## src/rtl/chunked_subtractor.sv

```systemverilog
// chunked_subtractor: multi-cycle unsigned subtractor, diff = a - b, CHUNK bits per clock, LSB chunk first.
// Define CHUNKED_SUB_OVF_EN to add the signed-overflow output ovf.
module chunked_subtractor #(
  parameter int WIDTH = 16,
  parameter int CHUNK = 4
) (
  input  logic             clk,
  input  logic             rst_n,
  input  logic             in_valid,
  output logic             in_ready,
  input  logic [WIDTH-1:0] a,
  input  logic [WIDTH-1:0] b,
  output logic             out_valid,
  input  logic             out_ready,
  output logic [WIDTH-1:0] diff,
  output logic             borrow,
  output logic             zero
`ifdef CHUNKED_SUB_OVF_EN
  ,
  output logic             ovf
`endif
);

  localparam int N  = WIDTH / CHUNK;
  localparam int CW = (N > 1) ? $clog2(N) : 1;
  localparam logic [CW-1:0] LAST = CW'(N - 1);

  typedef enum logic [1:0] {
    IDLE,
    BUSY,
    DONE
  } state_t;

  state_t           state;
  logic [WIDTH-1:0] a_r;
  logic [WIDTH-1:0] b_r;
  logic [WIDTH-1:0] diff_r;
  logic             borrow_r;
  logic [CW-1:0]    cnt;
  logic [CHUNK:0]   step;

  // One slice of the borrow chain; the extra top bit is the borrow out of this chunk.
  assign step = {1'b0, a_r[int'(cnt)*CHUNK +: CHUNK]}
              - {1'b0, b_r[int'(cnt)*CHUNK +: CHUNK]}
              - {{CHUNK{1'b0}}, borrow_r};

  always_ff @(posedge clk or negedge rst_n) begin
    if (!rst_n) begin
      state     <= IDLE;
      in_ready  <= 1'b1;
      out_valid <= 1'b0;
      a_r       <= '0;
      b_r       <= '0;
      diff_r    <= '0;
      borrow_r  <= 1'b0;
      cnt       <= '0;
    end else begin
      case (state)
        IDLE: begin
          if (in_valid && in_ready) begin
            a_r      <= a;
            b_r      <= b;
            borrow_r <= 1'b0;
            cnt      <= '0;
            in_ready <= 1'b0;
            state    <= BUSY;
          end
        end
        BUSY: begin
          diff_r[int'(cnt)*CHUNK +: CHUNK] <= step[CHUNK-1:0];
          borrow_r                         <= step[CHUNK];
          if (cnt == LAST) begin
            out_valid <= 1'b1;
            state     <= DONE;
          end else begin
            cnt <= cnt + 1'b1;
          end
        end
        DONE: begin
          // Result registers are left untouched so they remain visible after the handshake.
          if (out_ready) begin
            out_valid <= 1'b0;
            in_ready  <= 1'b1;
            state     <= IDLE;
          end
        end
        default: begin
          out_valid <= 1'b0;
          in_ready  <= 1'b1;
          state     <= IDLE;
        end
      endcase
    end
  end

  assign diff   = diff_r;
  assign borrow = borrow_r;
  assign zero   = ~|diff_r;

`ifdef CHUNKED_SUB_OVF_EN
  assign ovf = (a_r[WIDTH-1] != b_r[WIDTH-1]) && (diff_r[WIDTH-1] != a_r[WIDTH-1]);
`endif

endmodule

```

## config.mk

```make
export PLATFORM = ihp-sg13g2
export DESIGN_NAME = chunked_subtractor
export DESIGN_NICKNAME = d
export VERILOG_FILES = /design/src/rtl/chunked_subtractor.sv
export SDC_FILE = /design/constraint.sdc
export NUM_CORES = 1
export LEC_CHECK = 0
export BUFFER_PORTS_ARGS = -buffer_cell sg13g2_buf_2
export CORE_ASPECT_RATIO = 1.2
export CORE_MARGIN = 20
export CORE_UTILIZATION = 50
export CTS_CLUSTER_DIAMETER = 120
export CTS_CLUSTER_SIZE = 8
export DETAILED_ROUTE_END_ITERATION = 8
export PLACE_DENSITY = 0.88
export SYNTH_ARGS = -nofsm -noshare
export SYNTH_HDL_FRONTEND = slang
export SYNTH_SLANG_ARGS = --single-unit
```

## constraint.sdc

```tcl
create_clock -name clk -period 2.9 [get_ports clk]
set_input_delay 0.87 -clock clk [delete_from_list [all_inputs] [get_ports clk]]
set_output_delay 0.87 -clock clk [all_outputs]
set_load 0.03 [all_outputs]
```

==> results of run 1 <==
## worst register-to-register path, stage delays in order (launching register included)
cell,delay (ns)
dfrbpq_1,0.21
buf_1,0.33
mux4_1,0.36
nor2b_1,0.10
a21oi_2,0.07
o21ai_1,0.13
xnor2_1,0.21
mux2_1,0.15
## power groups by stage
stage	clock network (µW)	registers (µW)	logic [µW]
floorplan	0	1670	731
global placement	0	1620	1010
detailed placement	0	1630	1040
CTS	269	1620	1040
global route	295	1640	1120
finish	264	1610	1030
## path summary, 6_finish.rpt
check / from / endpoint / slack (ns)
worst max-delay path: diff[3] / zero / 1.12
worst min-delay path: out_valid / out_valid / 0.30
worst max register to register: cnt[0] / diff[2] / 1.22
worst min register to register: out_valid / out_valid / 0.30
max in group asynchronous: rst_n / b_r[12] / 1.50
min in group asynchronous: rst_n / a_r[11] / 0.86
## layout make-up
class	count	area (µm²)	share of cell area [%]
Inverter	7	38.1	0.739
Sequential cell	55	2690	52.3
Timing Repair Buffer	69	608	11.8
Clock inverter	1	5.44	0.106
Clock buffer	9	131	2.54
Multi-Input combinational cell	105	1680	32.5
## cell families after synthesis
family | share of synthesized area, %
AOI/OAI and AO/OA | 3.51
DFF | 60.0
and+or+nand+nor | 5.37
buffers and inverters | 2.71
muxes | 26.2
xor gates and xnor gates | 2.26
## cell usage after synthesis
cell type	count	share of area (%)
dfrbpq_1	55	60
mux2_1	48	19
mux4_1	8	6.8
inv_1	7	0.85
o21ai_1	7	1.4
xnor2_1	7	2.3
nand2_1	6	0.97
nand2b_1	6	1.2
buf_1	4	0.65
nor2_1	4	0.65
nor4_1	4	0.97
a21o_1	2	0.57
a21oi_1	2	0.40
a21oi_2	2	0.65
a22oi_1	2	0.48
nor2b_1	2	0.40
and2_1	1	0.20
and4_1	1	0.32
buf_16	1	1.0
buf_2	1	0.20
nand3_1	1	0.20
nand4_1	1	0.24
nor3_1	1	0.20
## registers in the layout, indices dropped and copies added (netlist names)
register,cells
in_ready,1
a_r,16
out_valid,1
diff,16
borrow,1
state,2
b_r,16
cnt,2
## through the flow
stage,setup WS (ns),std cells
6_report,1.12,246
5_1_grt,1.04,246
4_1_cts,1.10,246
3_5_place_dp,0.863,236
3_3_place_gp,0.927,236
2_1_floorplan,1.31,173
## layout by cell type (no fill, tap or decap)
| cell | count |
|---|---|
| nand4_1 | 1 |
| a21oi_1 | 2 |
| nor4_1 | 4 |
| nor2b_1 | 2 |
| nor2_1 | 4 |
| nand3_1 | 1 |
| buf_4 | 10 |
| o21ai_1 | 7 |
| dfrbpq_1 | 55 |
| buf_2 | 55 |
| a21o_1 | 2 |
| xnor2_1 | 7 |
| and2_1 | 1 |
| nor3_1 | 1 |
| nand2b_1 | 6 |
| mux4_1 | 8 |
| mux2_1 | 48 |
| a21oi_2 | 2 |
| nand2_1 | 6 |
| and4_1 | 1 |
| buf_1 | 13 |
| inv_1 | 8 |
| a22oi_1 | 2 |
## per-layer routing
layer | GRT usage (%) | up-vias | part of all wire [%]
Metal5 | 0 | - | 0
Metal4 | 0 | 0 | 0.98
Metal3 | 9.26 | 13 | 48
Metal2 | 14.3 | 673 | 51
Metal1 | - | 824 | -
==> results.md, run 1 <==
- Reg power frac: 55.4%
- Metal4 routed WL: 71 µm
- Placeable Area: 0.00844 mm²
- RSZ-0062 raised after global routing: no
- CP required: 2.03 ns
- PortBufs: 55
- Critical path depth in cells: 3
- Max Clk Rate: 0.562 GHz
- Final Instance Area: 0.00515 mm²
- CP Cell Sequence: nor4_1, and4_1, buf_2
- Metal3 wire length: ~3500 µm
- Clock Pin Slew Worst Setup and Hold Paths: 0.05 ns
- Top Ports: 56
- Tap Cells: 0
- Largest net degree at the start of global routing: 9
- Wl on Metal2: 3650 µm
- Worst Max-Slew Pin Slew: between 0.5 and 0.6 ns
- Worst-path fanout max: 3
- Die height: 144 µm
- Starting Density: 53.2%
- Sw Share: 27.5%
- Max Slew Vio Count: 0
- Critical Path AT: 0.91 ns
- Mapped Area: 0.00449 mm²
- Root Buffer: buf_4
- Clock buffer count from CTS: 9
- Hold depth: 2
- Wire length per cell: 29.4 µm
- Final Cycle Share: between 60% and 70%
- Hold Fails Final Rpt: 0
- Crit end category: output pin
- Outcome: finished, final reports clean
- Maximum clock path buffer count: 2
- Sum Neg Setup Slack: 0 ns
- Post-DP HPWL: 5840 µm
- Final min period: around 1.8 ns
- Buf+Inv Stages, Crit Path: 1
- Cts repair resizes: 0
- Grt ovf: 0
- CTS tree: built
- DR DRC count: 0
- Die width: approximately 130 µm
- First-pass GRT wire length: ~11000 µm
- Final WL: 7220 µm
- Total placed instance area: 0.00502 mm²
- DR vias: ~1500
- H-tree depth: 3
- Post-CTS Setup Inserts: 0
- Hold Slack: 0.299 ns
- Max-Cap Viols: 0
- Final-report setup violation count: 0
- Total chip power: 2910 µW
- Syn avg cell area: 26.0 µm²
- FF-to-FF path depth: 7
- Synthesized Nets: 209
- Internal: 2110 µW
- Final Wtd Congestion: 0.540
- Hold-fix buffers, CTS: 0
- Die ar.: 0.0182 mm²
- Initial DRC Count: 72
- Via density: 6.14
- Slowest stage delay, CP: 0.20 ns
- Clk pwr share: between 9 and 10%
- Yosys warns: 1
- Final nets: 283
- Clock sinks: 55
- Row count: 26
- Sw Pwr: 800 µW
- CP startpoint kind: flop
- Flops & latches, synth: 55
- Max-fanout violation count: 0
- Post-Route Utilization: 61.0%
- Crit path max-delay family: simple AND/OR/NAND/NOR gates
- Headroom to the max-slew limit: approximately 77%
- Initial antenna violation count: 0
- Share of layout cells above drive strength 1: 27.2%
- Worst min path class: reg -> reg
- Vias in the first global route: 1680
- Synth unique cells: 23
- Logic gate share of total power: between 30 and 40%
- Slowest-stage cell, CP: dfrbpq_1
- Worst Clk Skew: 0.00634 ns
- Antenna Nets Post-Route: 0
- Crit path kind: reg -> out
- Leakage power: 0.240 µW
- Mapped Cells: approximately 170
- Worst-Skew Late Latency: 0.24 ns
- P&R area growth vs syn: 14.7%
- # diodes: 0
- Post-synthesis sequential area ratio: 60.0%
- Filler cell count in the final layout: 403
- Tot GR Track Use: 5.72%
- Max IR drop VDD: 5.69 mV
- Pwr Density: approximately 560 mW/mm²
- DRT Pass-1 Iters: 4
(Power assumes the default switching activity.)
==> inputs of run 2 (changes only) <==
- clock period: 2.9 -> 1.8 ns (I/O delays scaled with it)
==> run 2 against run 1 <==
Against the previous run: register-to-register slack got worse by 1.0 ns; combinational power up 55%; first-iteration DRC count is 2.8% lower; largest cell class unchanged; largest power group unchanged.
==> results.md, run 2 (synthesis results as in run 1) <==
- First-pass GRT wire length: 11400 µm (+1.5%)
- Sum Neg Setup Slack: 0 ns (unchanged)
- Grt ovf: 0 (unchanged)
- DR DRC count: 0 (unchanged)
- Critical path origin: cnt[0]
- DRT Pass-1 Iters: 4 (unchanged)
- Hold Fails Final Rpt: 0 (unchanged)
- Metal4 routed WL: 82 µm (+15%)
- Post-DP HPWL: 6080 µm (+4.0%)
- Largest net degree at the start of global routing: 9 (unchanged)
- Die width: 127 µm (unchanged)
- Most common cell after layout, fill and taps aside: buf_2
- DR vias: 1509 (-0.066%)
- Worst-path fanout max: 7 (+4)
- Vias in the first global route: 1712 (+1.9%)
- Cell total after placement: 239 (+1.3%)
- Initial antenna violation count: 0 (unchanged)
- Die height: 144 µm (unchanged)
- FF-to-FF setup slack: 0.20 ns (-1.02 ns)
- Worst min path class: reg -> reg
- Outcome: finished, final reports clean
- Worst Clk Skew: 0.00478 ns (-0.00156 ns)
- Worst Max-Slew Pin Slew: 0.497 ns (-0.0739 ns)
- Most frequent cells in the layout: 60 x buf_2, 55 x dfrbpq_1, 48 x mux2_1
- Max-Cap Viols: 0 (unchanged)
- Max Clk Rate: 0.623 GHz
- CP required: 1.91 ns (-0.12 ns)
- Worst-Skew Late Latency: 0.23 ns (about the same)
- Placeable Area: 0.00844 mm² (unchanged)
- Root Buffer: buf_4
- Final Non-Filler Cells: 249 (+1.2%)
- Metal3 wire length: 3460 µm (-1.2%)
- Wl on Metal2: 3780 µm (+3.4%)
- FF-to-FF Start: cnt[0]
- Final WL: 7310 µm (+1.3%)
- Cts repair resizes: 0 (unchanged)
- Tot GR Track Use: 5.83% (+0.11 points)
- Headroom to the max-slew limit: 80.2% (+2.9 points)
- Final-report setup violation count: 0 (unchanged)
- Crit path kind: reg -> reg
- Final Wtd Congestion: 0.533 (-1.3%)
- Initial DRC Count: 70 (-2.8%)
- Starting Density: 53.2% (unchanged)
- Final Cycle Share: between 80% and 90%
- Multi-input gate area: 0.00168 mm² (unchanged)
- Hold-fix buffers, CTS: 0 (unchanged)
- Maximum clock path buffer count: 2 (unchanged)
- Hold Crit Start: out_valid
- RSZ-0062 raised after global routing: no
- Post-Route Utilization: 61.3% (+0.28 points)
- Max Slew Vio Count: 0 (unchanged)
- Worst r2r dst: diff[11]
- Antenna Nets Post-Route: 0 (unchanged)
- Critical Path AT: 1.72 ns (+0.81 ns)
- Post-CTS Setup Inserts: 0 (unchanged)
- Pwr Density: 897 mW/mm² (+59%)
- # diodes: 0 (unchanged)
- Clock Pin Slew Worst Setup and Hold Paths: 0.04 ns (about the same)
- CP startpoint kind: flop
- Leakage power: 0.242 µW (+0.68%)
- Final min period: 1.60 ns
- Via density: 6.06 (-1.3%)
- PortBufs: 55 (unchanged)
- FF/Latch Area: 0.00269 mm² (unchanged)
- Clock buffer count from CTS: 9 (unchanged)
- FF-to-FF path depth: 7 (unchanged)
- Die ar.: 0.0182 mm² (unchanged)
- Wire length per cell: 29.4 µm (about the same)
- Max IR drop VDD: 9.84 mV (+73%)
- Clock sinks: 55 (unchanged)
- Filler cell count in the final layout: 398 (-1.2%)
- CP Capture Point: diff[11]
- Row count: 26 (unchanged)
- P&R area growth vs syn: 15.2%
- CTS tree: built
- Total chip power: 4640 µW (+60%)
- Final nets: 286 (+1.1%)
- H-tree depth: 3 (unchanged)
- Max-fanout violation count: 0 (unchanged)
- Share of layout cells above drive strength 1: 28.5% (+1.3 points)
- Tap Cells: 0 (unchanged)
- Top Ports: 56 (unchanged)
- Crit end category: flop
-- run 2: changes by cell type in the layout (fill, tap and decap cells not counted) --
cell | previous run | this run
buf_2 | 55 | 60
buf_1 | 13 | 12
buf_4 | 10 | 9
-- run 2: per-layer routing --
metal / part of all wire [%] / global-route usage [%]
Metal5: 0 / 0
Metal4: 1.1 / 0
Metal3: 47 / 9.52
Metal2: 52 / 14.5
-- run 2: through the flow --
stage          hold WS (ns)  area, µm²  setup WS, ns
2_1_floorplan         0.279       4490         0.540
3_5_place_dp          0.291       5040         0.212
3_3_place_gp          0.283       5040         0.310
4_1_cts               0.305       5180         0.199
6_report              0.299       5180         0.195
5_1_grt               0.332       5180        0.0737
-- run 2: final cells by class --
| type | instances | share of cell area, % |
|---|---|---|
| Clock inverter | 1 | 0.105 |
| Sequential cell | 55 | 52.1 |
| Inverter | 7 | 0.736 |
| Timing Repair Buffer | 72 | 12.2 |
| Clock buffer | 9 | 2.52 |
| Multi-Input combinational cell | 105 | 32.4 |
-- run 2: where the power goes --
group	internal (µW)	total (µW)	switching, µW
sequential	2370	2630	255
clock	186	416	230
combinational	836	1600	763
total	3400	4640	1250
-- run 2: worst min-delay path by stage --
stage	end	cells after the start
after global placement	out_valid	2
final	out_valid	2
after CTS	out_valid	2
after global routing	a_r[7]	1
after floorplan	in_ready	2
after detailed placement	out_valid	2
-- run 2: worst max-delay path: stages (launching register included) --
cell and delay, ns:
dfrbpq_1 0.37, buf_1 0.23, mux4_1 0.29, xnor2_1 0.13
nand2_1 0.09, a21oi_2 0.09, xnor2_1 0.16, mux2_1 0.13
==> inputs of run 3 (changes only) <==
- PLACE_DENSITY: 0.88 -> 0.74
==> run 3 against run 2 <==
Against the previous run: critical path depth down 4; fmax up 10%; register-to-register slack better by 0.19 ns; combinational power about the same; clock-buffer cell count unchanged; design area up 0.56%; cell count up 1.6%; die area unchanged; power about the same; sequential share of layout area down 0.29 points; clock skew up 0.0022 ns; sequential power about the same; largest cell class unchanged; highest routed layer unchanged.
==> results.md, run 3 (synthesis results as in run 1) <==
- Outcome: finished, final reports clean
- Placeable Area: 0.00844 mm² (unchanged)
- Die height: 144 µm (unchanged)
- CP Cell Sequence: nor4_1, and4_1, buf_2
- Worst-path fanout max: 3 (-4)
- Worst min path class: reg -> reg
- Slowest-stage cell, CP: dfrbpq_1
- First-pass GRT wire length: 11100 µm (-2.8%)
- CP startpoint kind: flop
- DR vias: 1502 (-0.46%)
- Max Clk Rate: 0.687 GHz (+10%)
- H-tree depth: 3 (unchanged)
- Worst Clk Skew: 0.00700 ns (+0.00222 ns)
- Clock buffer count from CTS: 9 (unchanged)
- Antenna Nets Post-Route: 0 (unchanged)
- Row count: 26 (unchanged)
- Wl on Metal2: 3760 µm (-0.45%)
- DRT Pass-1 Iters: 4 (unchanged)
- Crit path kind: reg -> out
- Clock sinks: 55 (unchanged)
- Cts repair resizes: 0 (unchanged)
- Most common cell after layout, fill and taps aside: buf_2
- Initial antenna violation count: 0 (unchanged)
- Wire length per cell: 28.3 µm (-3.7%)
- Most frequent cells in the layout: 56 x buf_2, 55 x dfrbpq_1, 48 x mux2_1
- Tot GR Track Use: 5.73% (-0.10 points)
- Sum Neg Setup Slack: 0 ns (unchanged)
- Metal3 wire length: 3310 µm (-4.3%)
- Pwr Density: 891 mW/mm² (-0.64%)
- Die ar.: 0.0182 mm² (unchanged)
- Final Wtd Congestion: 0.546 (+2.4%)
- Tap Cells: 0 (unchanged)
- Starting Density: 53.2% (unchanged)
- Final-report setup violation count: 0 (unchanged)
- Max-fanout violation count: 0 (unchanged)
- Die width: 127 µm (unchanged)
- FF-to-FF setup slack: 0.39 ns (+0.19 ns)
- Headroom to the max-slew limit: 81.1% (+0.93 points)
- Final WL: 7160 µm (-2.1%)
- Share of layout cells above drive strength 1: 26.9% (-1.6 points)
- Max Slew Vio Count: 0 (unchanged)
- Critical Path AT: 0.92 ns (-0.80 ns)
- Worst Max-Slew Pin Slew: 0.474 ns (-0.0232 ns)
- Slowest stage delay, CP: 0.20 ns (-0.17 ns)
- Grt ovf: 0 (unchanged)
- Hold-fix buffers, CTS: 0 (unchanged)
- Buf+Inv Stages, Crit Path: 1 (unchanged)
- Crit end category: output pin
- Post-DP HPWL: 5900 µm (-3.0%)
- Final Cycle Share: 80.9% (-8.3 points)
- Final nets: 290 (+1.4%)
- Initial DRC Count: 44 (-37%)
- Final min period: 1.46 ns (-0.149 ns)
- Via density: 5.94 (-2.0%)
- Max-Cap Viols: 0 (unchanged)
- Cell total after placement: 243 (+1.7%)
- Vias in the first global route: 1663 (-2.9%)
- Clock Pin Slew Worst Setup and Hold Paths: 0.05 ns (about the same)
- CP required: 1.26 ns (-0.65 ns)
- Crit path max-delay family: simple AND/OR/NAND/NOR gates
- Leakage power: 0.236 µW (-2.5%)
- Final Non-Filler Cells: 253 (+1.6%)
- Worst-Skew Late Latency: 0.23 ns (about the same)
- Hold Slack: 0.298 ns (-0.000907 ns)
- RSZ-0062 raised after global routing: no
- P&R area growth vs syn: 15.9%
- Top Ports: 56 (unchanged)
- Largest net degree at the start of global routing: 9 (unchanged)
- Maximum clock path buffer count: 2 (unchanged)
- Root Buffer: buf_4
- Post-CTS Setup Inserts: 0 (unchanged)
- Post-Route Utilization: 61.6% (+0.34 points)
- Max IR drop VDD: 7.58 mV (-23%)
- # diodes: 0 (unchanged)
- CTS tree: built
- Hold Fails Final Rpt: 0 (unchanged)
- Metal4 routed WL: 93 µm (+13%)
- DR DRC count: 0 (unchanged)
- PortBufs: 55 (unchanged)
[run 3: area by class of cell]
type / instances / area (µm²)
Fill cell: 417 / 3240
Sequential cell: 55 / 2690
Multi-Input combinational cell: 105 / 1680
Timing Repair Buffer: 76 / 660
Clock buffer: 9 / 131
Inverter: 7 / 38.1
Clock inverter: 1 / 5.44
[run 3: final timing paths]
path / from / endpoint / depth (start not counted)
worst max-delay path: diff[10] / zero / 3
worst min-delay path: out_valid / out_valid / 2
worst max register to register: cnt[0] / diff[7] / 7
worst min register to register: out_valid / out_valid / 2
max in group asynchronous: rst_n / diff[5] / 3
min in group asynchronous: rst_n / b_r[12] / 1
[run 3: power by group]
group | switching (µW) | internal, µW
combinational | 776 | 837
sequential | 234 | 2370
clock | 234 | 186
total | 1240 | 3400
[run 3: worst register-to-register path, stage by stage (launching register included)]
cell and delay [ns]:
dfrbpq_1 0.19, buf_2 0.20, mux4_1 0.31, nand2b_1 0.11, a21oi_2 0.12, a21oi_2 0.09
xnor2_1 0.15, mux2_1 0.13
[run 3: metal layers]
layer   up-vias  GRT usage, %  part of all wire (%)
Metal3       15          9.15                    46
Metal4        0             0                   1.3
Metal1      839             -                     -
Metal2      648          14.5                    52
Metal5        -             0                     0
[run 3: through the flow]
step | power [µW] | instance area, µm² | setup slack, ns
after CTS | 4690 | 5210 | 0.330
after floorplan | 3870 | 4490 | 0.540
final | 4640 | 5210 | 0.344
after detailed placement | 4270 | 5070 | 0.386
after global routing | 4880 | 5210 | 0.247
after global placement | 4240 | 5070 | 0.423
